--- src/rtl/rram_ctrl_pkg.sv ---
// Shared types and constants for the RRAM array controller.
package rram_ctrl_pkg;

    typedef enum logic [1:0] {
        OP_READ  = 2'd0,
        OP_SET   = 2'd1,
        OP_RESET = 2'd2,
        OP_RSVD  = 2'd3
    } op_e;

    typedef enum logic [1:0] {
        ST_IDLE  = 2'd0,
        ST_SETUP = 2'd1,
        ST_PULSE = 2'd2,
        ST_HOLD  = 2'd3
    } state_e;

    localparam logic [2:0] REG_CTRL   = 3'd0;
    localparam logic [2:0] REG_ADDR   = 3'd1;
    localparam logic [2:0] REG_TIME   = 3'd2;
    localparam logic [2:0] REG_STATUS = 3'd3;
    localparam logic [2:0] REG_RDATA  = 3'd4;

    localparam logic [1:0] MODE_IDLE  = 2'b00;
    localparam logic [1:0] MODE_READ  = 2'b01;
    localparam logic [1:0] MODE_SET   = 2'b10;
    localparam logic [1:0] MODE_RESET = 2'b11;

    localparam int TIME_SETUP_RST = 1;
    localparam int TIME_PULSE_RST = 1;

    function automatic logic [1:0] op_mode(input logic [1:0] op);
        logic [1:0] m;
        case (op)
            OP_READ:  m = MODE_READ;
            OP_SET:   m = MODE_SET;
            OP_RESET: m = MODE_RESET;
            default:  m = MODE_IDLE;
        endcase
        return m;
    endfunction

endpackage

--- src/rtl/rram_pulse_timer.sv ---
// Loadable down-counter timing the SETUP and PULSE phases; 'last' flags the
// final cycle of a phase (count == 1).
module rram_pulse_timer #(
    parameter int TW = 16
) (
    input  logic          clk,
    input  logic          reset,
    input  logic          load,
    input  logic [TW-1:0] load_value,
    output logic          last,
    output logic          zero
);

    logic [TW-1:0] count_reg;

    always_ff @(posedge clk or posedge reset) begin
        if (reset) begin
            count_reg <= '0;
        end else if (load) begin
            count_reg <= load_value;
        end else if (count_reg != '0) begin
            count_reg <= count_reg - TW'(1);
        end
    end

    assign last = (count_reg == TW'(1));
    assign zero = (count_reg == '0);

endmodule

--- src/rtl/rram_array_ctrl.sv ---
// Wishbone-mapped sequencer for READ/SET/RESET pulses on a 1T1R RRAM array:
// register file, bus decode and the IDLE->SETUP->PULSE->HOLD state machine.
module rram_array_ctrl
    import rram_ctrl_pkg::*;
#(
    parameter int ROWS = 16,
    parameter int COLS = 16,
    parameter int TW   = 16
) (
    input  logic            wb_clk_i,
    input  logic            wb_rst_i,
    input  logic            wbs_cyc_i,
    input  logic            wbs_stb_i,
    input  logic            wbs_we_i,
    input  logic [3:0]      wbs_sel_i,
    input  logic [31:0]     wbs_adr_i,
    input  logic [31:0]     wbs_dat_i,
    output logic            wbs_ack_o,
    output logic [31:0]     wbs_dat_o,
    output logic [ROWS-1:0] WL,
    output logic [COLS-1:0] BL,
    input  logic [COLS-1:0] SL,
    output logic [1:0]      mode_o,
    output logic            busy_o,
    output logic            irq_o
);

    state_e          state_reg;
    logic [1:0]      op_reg;
    logic            irq_en_reg;
    logic [7:0]      row_reg;
    logic [7:0]      col_reg;
    logic [TW-1:0]   pulse_reg;
    logic [TW-1:0]   setup_reg;
    logic            done_reg;
    logic            err_reg;
    logic [COLS-1:0] rdata_reg;
    logic [ROWS-1:0] wl_reg;
    logic [COLS-1:0] bl_reg;
    logic [1:0]      mode_reg;
    logic            ack_reg;
    logic [31:0]     dat_reg;

    logic            busy;
    logic            wb_req;
    logic            wb_wr;
    logic [2:0]      offset;
    logic            in_cfg;
    logic            cfg_wr;
    logic            drop_err;
    logic            start_req;
    logic            start_ok;
    logic            start_bad;
    logic            addr_ok;
    logic            clr_done;
    logic            clr_err;
    logic [1:0]      op_next;
    logic            irq_en_next;
    logic [7:0]      row_next;
    logic [7:0]      col_next;
    logic [TW-1:0]   pulse_next;
    logic [TW-1:0]   setup_next;
    logic [TW-1:0]   setup_ld;
    logic [TW-1:0]   pulse_ld;
    logic            timer_load;
    logic [TW-1:0]   timer_value;
    logic            timer_last;
    logic            timer_zero;
    logic [31:0]     rd_data;
    logic [ROWS-1:0] wl_onehot;
    logic [COLS-1:0] bl_onehot;

    assign busy   = (state_reg != ST_IDLE);
    assign wb_req = wbs_cyc_i & wbs_stb_i & ~ack_reg;
    assign wb_wr  = wb_req & wbs_we_i;
    assign offset = wbs_adr_i[4:2];
    assign in_cfg = (offset == REG_CTRL) | (offset == REG_ADDR) | (offset == REG_TIME);

    assign cfg_wr   = wb_wr & ~busy & in_cfg;
    assign drop_err = wb_wr & busy & in_cfg;

    assign op_next     = wbs_sel_i[0] ? wbs_dat_i[1:0]  : op_reg;
    assign irq_en_next = wbs_sel_i[0] ? wbs_dat_i[3]    : irq_en_reg;
    assign row_next    = wbs_sel_i[0] ? wbs_dat_i[7:0]  : row_reg;
    assign col_next    = wbs_sel_i[1] ? wbs_dat_i[15:8] : col_reg;

    genvar gi;
    generate
        for (gi = 0; gi < TW; gi++) begin : g_time_lanes
            assign pulse_next[gi] = wbs_sel_i[gi/8]     ? wbs_dat_i[gi]      : pulse_reg[gi];
            assign setup_next[gi] = wbs_sel_i[2 + gi/8] ? wbs_dat_i[16 + gi] : setup_reg[gi];
        end
        for (gi = 0; gi < ROWS; gi++) begin : g_wl_dec
            assign wl_onehot[gi] = (row_reg == 8'(gi));
        end
        for (gi = 0; gi < COLS; gi++) begin : g_bl_dec
            assign bl_onehot[gi] = (col_reg == 8'(gi));
        end
    endgenerate

    // Start validates the op being written now against the already-held address.
    assign start_req = wb_wr & ~busy & (offset == REG_CTRL) & wbs_sel_i[0] & wbs_dat_i[2];
    assign addr_ok   = ({1'b0, row_reg} < 9'(ROWS)) && ({1'b0, col_reg} < 9'(COLS));
    assign start_ok  = start_req & (op_next != OP_RSVD) & addr_ok;
    assign start_bad = start_req & ~start_ok;

    assign clr_done = wb_wr & (offset == REG_STATUS) & wbs_sel_i[0] & wbs_dat_i[1];
    assign clr_err  = wb_wr & (offset == REG_STATUS) & wbs_sel_i[0] & wbs_dat_i[2];

    assign setup_ld    = (setup_reg == '0) ? TW'(1) : setup_reg;
    assign pulse_ld    = (pulse_reg == '0) ? TW'(1) : pulse_reg;
    assign timer_load  = start_ok | ((state_reg == ST_SETUP) & timer_last);
    assign timer_value = (state_reg == ST_IDLE) ? setup_ld : pulse_ld;

    rram_pulse_timer #(.TW(TW)) u_timer (
        .clk        (wb_clk_i),
        .reset      (wb_rst_i),
        .load       (timer_load),
        .load_value (timer_value),
        .last       (timer_last),
        .zero       (timer_zero)
    );

    always_comb begin
        rd_data = '0;
        case (offset)
            REG_CTRL:   rd_data = {28'b0, irq_en_reg, 1'b0, op_reg};
            REG_ADDR:   rd_data = {16'b0, col_reg, row_reg};
            REG_TIME: begin
                rd_data[TW-1:0]       = pulse_reg;
                rd_data[16+TW-1:16]   = setup_reg;
            end
            REG_STATUS: rd_data = {29'b0, err_reg, done_reg, busy};
            REG_RDATA:  rd_data[COLS-1:0] = rdata_reg;
            default:    rd_data = '0;
        endcase
    end

    always_ff @(posedge wb_clk_i or posedge wb_rst_i) begin
        if (wb_rst_i) begin
            ack_reg <= 1'b0;
            dat_reg <= '0;
        end else begin
            ack_reg <= wb_req;
            if (wb_req) begin
                dat_reg <= wbs_we_i ? 32'b0 : rd_data;
            end
        end
    end

    always_ff @(posedge wb_clk_i or posedge wb_rst_i) begin
        if (wb_rst_i) begin
            op_reg     <= '0;
            irq_en_reg <= 1'b0;
            row_reg    <= '0;
            col_reg    <= '0;
            pulse_reg  <= TW'(TIME_PULSE_RST);
            setup_reg  <= TW'(TIME_SETUP_RST);
        end else if (cfg_wr) begin
            case (offset)
                REG_CTRL: begin
                    op_reg     <= op_next;
                    irq_en_reg <= irq_en_next;
                end
                REG_ADDR: begin
                    row_reg <= row_next;
                    col_reg <= col_next;
                end
                REG_TIME: begin
                    pulse_reg <= pulse_next;
                    setup_reg <= setup_next;
                end
                default: ;
            endcase
        end
    end

    // Status set events are written after the W1C clears so that a set wins.
    always_ff @(posedge wb_clk_i or posedge wb_rst_i) begin
        if (wb_rst_i) begin
            state_reg <= ST_IDLE;
            wl_reg    <= '0;
            bl_reg    <= '0;
            mode_reg  <= MODE_IDLE;
            done_reg  <= 1'b0;
            err_reg   <= 1'b0;
            rdata_reg <= '0;
        end else begin
            if (clr_done) done_reg <= 1'b0;
            if (clr_err) err_reg <= 1'b0;
            if (drop_err | start_bad) err_reg <= 1'b1;
            case (state_reg)
                ST_IDLE: begin
                    if (start_ok) begin
                        state_reg <= ST_SETUP;
                        mode_reg  <= op_mode(op_next);
                        bl_reg    <= (op_next == OP_READ) ? {COLS{1'b1}} : bl_onehot;
                        done_reg  <= 1'b0;
                    end
                end
                ST_SETUP: begin
                    if (timer_last) begin
                        state_reg <= ST_PULSE;
                        wl_reg    <= wl_onehot;
                    end
                end
                ST_PULSE: begin
                    if (timer_last) begin
                        state_reg <= ST_HOLD;
                        wl_reg    <= '0;
                        if (op_reg == OP_READ) rdata_reg <= SL;
                    end
                end
                ST_HOLD: begin
                    state_reg <= ST_IDLE;
                    bl_reg    <= '0;
                    mode_reg  <= MODE_IDLE;
                    done_reg  <= 1'b1;
                end
            endcase
        end
    end

    assign wbs_ack_o = ack_reg;
    assign wbs_dat_o = dat_reg;
    assign WL        = wl_reg;
    assign BL        = bl_reg;
    assign mode_o    = mode_reg;
    assign busy_o    = busy;
    assign irq_o     = done_reg & irq_en_reg;

    logic unused_bits;
    assign unused_bits = ^{wbs_adr_i[31:5], wbs_adr_i[1:0], wbs_dat_i, wbs_sel_i, timer_zero};

endmodule

--- config.mk ---
export PLATFORM = ihp-sg13g2
export DESIGN_NAME = rram_array_ctrl
export DESIGN_NICKNAME = d
export VERILOG_FILES = /design/src/rtl/rram_ctrl_pkg.sv /design/src/rtl/rram_pulse_timer.sv /design/src/rtl/rram_array_ctrl.sv
export SDC_FILE = /design/constraint.sdc
export NUM_CORES = 1
export LEC_CHECK = 0
export BUFFER_PORTS_ARGS = -buffer_cell sg13g2_buf_2
export CAP_MARGIN = 40
export CORE_UTILIZATION = 40
export DETAILED_ROUTE_END_ITERATION = 8
export GPL_TIMING_DRIVEN = 0
export SLEW_MARGIN = 20
export SYNTH_ARGS = -nofsm -noshare
export SYNTH_HDL_FRONTEND = slang
export SYNTH_SLANG_ARGS = --single-unit
export TNS_END_PERCENT = 20
--- constraint.sdc ---
create_clock -name wb_clk_i -period 10.1 [get_ports wb_clk_i]
set_clock_uncertainty 0.2 [all_clocks]
set_input_delay 1.01 -clock wb_clk_i [delete_from_list [all_inputs] [get_ports wb_clk_i]]
set_output_delay 1.01 -clock wb_clk_i [all_outputs]
set_load 0.02 [all_outputs]
==> flow_summary.yaml, run 1 <==
placement:
  pre_cts_ws_ns: 7.161
  portBuffers: 127
  hpwlAfterDp_um: 23560
  place_area_sq_um: 14990
  gp_congestion: 0.5314
  placed_cells: 873
setup_path:
  cp-end-kind: "flop"
  critPathMostFrequentCell: "buf_1"
  critPathMaxFanout: 8
  critPathKind: "primary input to flop"
  path_cells: "buf_2, nand3b_1, buf_1, buf_1, nor4_1, nand2_1, buf_1, buf_1, mux2_1"
  path_buf_inv: 5
  crit_slowest_cell: "nor4_1"
  crit_arrival_ns: 2.63
  crit_required_ns: 10.15
  max_stage_delay_ns: 0.48
  crit_path_start_kind: "primary input"
  crit_family: "simple AND/OR/NAND/NOR gates"
synth:
  syn_avg_cell_area_sq_um: 19.53
  ys_warn_count: 1
  yosysTopAreaCell: "dfrbpq_1"
  seq_area_frac_synth_pct: 56.31
  synthFlopType: "dfrbpq_1"
  netlist.area_leader.share_pct: 56.31
  synth_cell_type_count: 34
  ys_top_cells_by_area: "dfrbpq_1 56%, mux2_1 13%, o21ai_1 4.5%, nand2_1 3.4%, a22oi_1 2.7%"
  ys_seq_elements: 154
  synth.most_common_cell: "dfrbpq_1"
  synth.cell_area_sq_um: 13400
  syn_nets: 775
  synthTopCellsByCount: "154 x dfrbpq_1, 94 x mux2_1, 67 x o21ai_1, 62 x nand2_1, 39 x buf_1"
  synthCells: 686
layout:
  area_delta_synth_final_pct: 23.32
  final_layout_size_suffix_gt1_share_pct: 21.98
  diodes: 0
  nets: 1013
  fillers: 1832
  post-route-cell-area_sq_um: 16520
  final_util_pct: 49.93
  largest_register_ff_count: 32
  finalNonFillerCells: 928
drt:
  wl_per_cell_um: 32.71
  viasPerCell: 6.370
  first_iter_violations: 277
  vias: 5911
  wl_um: 30360
  drt-pass1-iter-count: 4
  drc: 0
  drt.antenna.violating_nets: 0
grt:
  antenna_found_initial: 0
  overflow: 0
  grt_pass1_wl_um: 45700
  grt_usage_pct: 8.478
  grt_max_degree: 17
  grt_pass1_vias: 6330
sta:
  rsz0062_at_grt: "no"
  hold_violations: 0
  fin_tns_setup_ns: 0
  setup_viol: 0
  slew_violations: 0
  fin_crit_ns: 2.586
  drv_fanout: 1
  fin_crit_sh_pct: 25.60
  fin_ws_ns: 7.514
  timing.max_slew.rel_slack_pct: 79.91
  max_slew.worst_pin.slew_ns: 0.5036
  clock.fmax_ghz: 0.3868
  whs_ns: 0.07814
cts:
  post-cts-setup-buffer-count: 0
  numCtsBuffers: 49
  clkLatencyLatePin_ns: 0.37
  cts_tree: "done"
  cts_buffer_depth: 3
  path_clk_slew_ns: 0.02
  htree_levels: 5
  cts-resized-gates: 0
  cts_root_buffer: "buf_8"
  clkSinkCount: 154
  cts_hold_buf: 0
floorplan:
  start_util_pct: 40.49
  die_w_um: 218.0
  taps: 0
  die_height_um: 218.0
  placementRows: 48
  core_sq_um: 33090
  io_pins: 158
  die-area_sq_um: 47530
flow_run:
  cap_viol_max_count: 0
power:
  p_leak_nw: 1157
  peakVddDrop_mv: 2.368
  power.density_nw_per_um2: 93.82
  p_total_mw: 1.550
run_status:
  status: "finished with violations"
  violations: "fanout limit"
min_path:
  holdCritPathClass: "flop to flop"
where the power goes:
part           total, mW  switching, mW  internal (mW)
registers          0.828        0.00132          0.827
logic             0.0396         0.0251         0.0143
clock network      0.682          0.210          0.471
total               1.55          0.237           1.31
cell type report:
type	count	area [sq um]	share of cell area (%)
Multi-Input combinational cell	448	5153	31.18
Clock inverter	6	32.66	0.1977
Sequential cell	154	7544	45.66
Timing Repair Buffer	187	1588	9.608
Inverter	35	190.5	1.153
Buffer	49	511.7	3.097
Clock buffer	49	1504	9.103
worst min-delay path, delay by kind of cell, from the launching register on:
family,cells,cell delay [ns]
simple gates,1,0.03
flops,1,0.17
compound gates,1,0.04
cell usage in the layout, fill, tap and decap left out, drive strengths merged:
cell type  Yosys  layout
a21oi         36      36
o21ai         67      67
nand2b         8       8
mux4           1       1
and3           3       3
or3            3       3
nand2         63      63
xnor2          1       1
inv           35      41
nand3         23      23
nand4         11      11
buf           49     285
dfrbpq       154     154
and2           6       6
nor2b          5       5
nor4          20      20
a22oi         33      33
mux2         101     101
nor3          15      15
a21o           4       4
or2            3       3
nand3b         7       7
or4            5       5
xor2           1       1
nor2          32      32
per-layer routing:
metal,vias to the layer above,global-route usage (%),routed length [um]
Metal3,74,13.93,13650
Metal4,5,0.09260,583
Metal1,3039,-,-
Metal2,2793,20.57,16100
Metal5,-,0,29
worst paths after layout:
| path | start | end | slack (ns) | cells after the start |
|---|---|---|---|---|
| worst max-delay path | wbs_cyc_i | setup_reg[1] | 7.51 | 9 |
| worst min-delay path | WL[14] | WL[14] | 0.08 | 2 |
| worst max register to register | u_timer.count_reg[8] | rdata_reg[6] | 7.93 | 9 |
| worst min register to register | WL[14] | WL[14] | 0.08 | 2 |
| max in group asynchronous | wb_rst_i | rdata_reg[8] | 7.89 | 6 |
| min in group asynchronous | wb_rst_i | pulse_reg[15] | 0.92 | 3 |
kinds of logic (layout without fill, tap and decap cells):
logic type | Yosys count | after routing | share of synthesized area, %
AND/OR/NAND/NOR | 204 | 204 | 14.15
multiplexers | 102 | 102 | 14.06
AO/OA/AOI/OAI | 140 | 140 | 10.03
flip-flops | 154 | 154 | 56.31
buffers and inverters | 84 | 326 | 5.241
XOR/XNOR | 2 | 2 | 0.2167
Power figures use the tool's default switching activity.
==> inputs of run 2 (changes only) <==
- ABC_AREA: not set -> 1
- clock period: 10.1 -> 2.16 ns (I/O delays scaled with it)
==> run 2 against run 1 <==
The run still ends with fanout limit unresolved; routed wire length up 9.2%; critical path type unchanged; critical path depth up 1; sequential power rose to 4.7 times the previous value; clock power rose to 4.7 times the previous value; synthesized cell count up 25%.
==> flow_summary.yaml, run 2 <==
run_status:
  status: "finished with violations"
  violations: "fanout limit"
grt:
  grt_max_degree: 17
  grt_usage_pct: 9.092
  overflow: 0
  grt_pass1_wl_um: 50230
  antenna_found_initial: 0
  grt_pass1_vias: 7240
layout:
  nets: 1254
  area_delta_synth_final_pct: 30.61
  post-route-cell-area_sq_um: 17980
  final_layout_size_suffix_gt1_share_pct: 21.98
  final_cell_mix: "230 x nand2_1, 153 x dfrbpq_1, 140 x buf_2"
  largest_register_ff_count: 32
  layout_commonest_cell: "nand2_1"
  diodes: 0
  fillers: 1849
setup_path:
  crit_required_ns: 2.19
  worstRegToRegCells: 14
  startpoint: "wbs_stb_i"
  crit_path_start_kind: "primary input"
  crit_end: "setup_reg[7]"
  r2r-end: "BL[5]"
  critPathKind: "primary input to flop"
  critPathMaxFanout: 7
  rrSetupSlack_ns: 0.15
  crit_arrival_ns: 2.06
  worstReg2RegStart: "state_reg[1]"
  cp-end-kind: "flop"
sta:
  drv_fanout: 1
  slew_violations: 0
  clock.fmax_ghz: 0.4930
  max_slew.worst_pin.slew_ns: 0.3244
  fin_crit_sh_pct: 93.91
  fin_crit_ns: 2.028
  setup_viol: 0
  fin_tns_setup_ns: 0
  hold_violations: 0
  timing.max_slew.rel_slack_pct: 87.06
  rsz0062_at_grt: "no"
cts:
  clkSinkCount: 154
  numCtsBuffers: 49
  cts_buffer_depth: 3
  cts_tree: "done"
  post-cts-setup-buffer-count: 0
  path_clk_slew_ns: 0.02
  cts_root_buffer: "buf_8"
  clkLatencyLatePin_ns: 0.37
  htree_levels: 5
synth:
  synth.most_common_cell: "nand2_1"
  syn_avg_cell_area_sq_um: 16.01
  seq_area_frac_synth_pct: 54.79
  synthCells: 860
  ys_seq_elements: 154
  synth_cell_type_count: 31
  synth.cell_area_sq_um: 13770
  synthTopCellsByCount: "230 x nand2_1, 154 x dfrbpq_1, 128 x o21ai_1, 76 x inv_1, 52 x nor2_1"
  ys_top_cells_by_area: "dfrbpq_1 55%, nand2_1 12%, o21ai_1 8.4%, inv_1 3.0%, nor2_1 2.7%"
  yosysTopAreaCell: "dfrbpq_1"
  synthFlopType: "dfrbpq_1"
  ys_warn_count: 1
  netlist.area_leader.share_pct: 54.79
  syn_nets: 949
placement:
  place_area_sq_um: 15370
  hpwlAfterDp_um: 25060
  portBuffers: 127
  gp_congestion: 0.5057
drt:
  viasPerCell: 5.997
  wl_um: 33160
  drt.antenna.violating_nets: 0
  drc: 0
  first_iter_violations: 337
  dr_wl_metal3_um: 14480
  wl_metal4_um: 1582
  vias: 7010
  wl_per_cell_um: 28.37
  drt-pass1-iter-count: 5
  metal2_length_um: 17100
floorplan:
  die_w_um: 220.5
  placementRows: 48
  core_sq_um: 33530
  io_pins: 158
  start_util_pct: 41.07
  die_height_um: 220.5
  taps: 0
  die-area_sq_um: 48640
flow_run:
  cap_viol_max_count: 0
min_path:
  holdCritPathClass: "primary input to flop"
power:
  power.density_nw_per_um2: 408.4
  p_leak_nw: 1105
  peakVddDrop_mv: 6.693
==> run 2: how the worst min path moves through the flow <==
stage            startpoint             to  slack [ns]  cells after the start
3_3_place_gp         BL[13]         BL[13]        0.08                      2
2_1_floorplan  setup_reg[0]  wbs_dat_o[16]        0.06                      1
4_1_cts        wbs_sel_i[1]  pulse_reg[15]       0.006                      5
3_5_place_dp   setup_reg[0]  wbs_dat_o[16]        0.07                      1
6_report       wbs_adr_i[4]        err_reg        0.02                      5
5_1_grt        wbs_adr_i[4]        err_reg        0.01                      5
==> run 2: critical path, stage by stage <==
cell	delay (ns)
dlygate4sd3_1	0.35
buf_2	0.08
nand2_2	0.06
nor3_2	0.20
and3_1	0.20
nand2_2	0.14
nor3_2	0.26
nand2_1	0.10
dlygate4sd3_1	0.41
o21ai_1	0.05
==> run 2: routing by layer <==
layer   global-route usage (%)  share of wire (%)  vias up
Metal4                  0.2441                4.8        0
Metal3                   14.41                 44      220
Metal5                       0                  0        -
Metal2                   22.55                 52     3226
Metal1                       -                  -     3564
==> run 2: where the power goes <==
part           total (mW)  internal [mW]  switching [mW]
registers            3.86           3.84          0.0180
logic               0.283          0.135           0.148
clock network        3.20           2.20            1.00
==> run 2: cell families (layout without fill, tap and decap cells) <==
kind of cell	Yosys count	count (layout)	synth area share [%]
simple gates	393	393	23.50
compound gates	173	173	12.32
flops	154	154	54.79
buf+inv	116	425	6.417
mux	17	17	2.240
xor+xnor	7	7	0.7379
==> run 2: cell type report <==
class                      count  area [sq um]  area share, %
buffer                        38         433.6          2.411
clock buffer                  49          1504          8.364
clock inverter                 6         32.66         0.1816
inverter                      78         451.8          2.512
multi-input combinational    590          5342          29.70
sequential                   154          7546          41.96
timing repair buffer         254          2674          14.87
==> run 2: repair_timing <==
item,CTS,global route
hold buffers,65,0
endpoints found under the hold margin,78,0
endpoints found under the setup margin,17,13
gates resized for setup,3,4
==> run 2: metrics by stage <==
stage               hold WS (ns)  utilization (%)  std cells  power [mW]  setup slack [ns]
finish                   0.02111            53.64       1169       7.344            0.1316
global route            0.009994            53.64       1169       7.520           0.01218
CTS                     0.006050            53.61       1169       7.351           0.04172
detailed placement       0.07491            45.85       1049       4.108          -0.08632
global placement         0.07573            44.51        987       4.102           -0.4451
floorplan                0.05816                -        860       3.999            0.1985
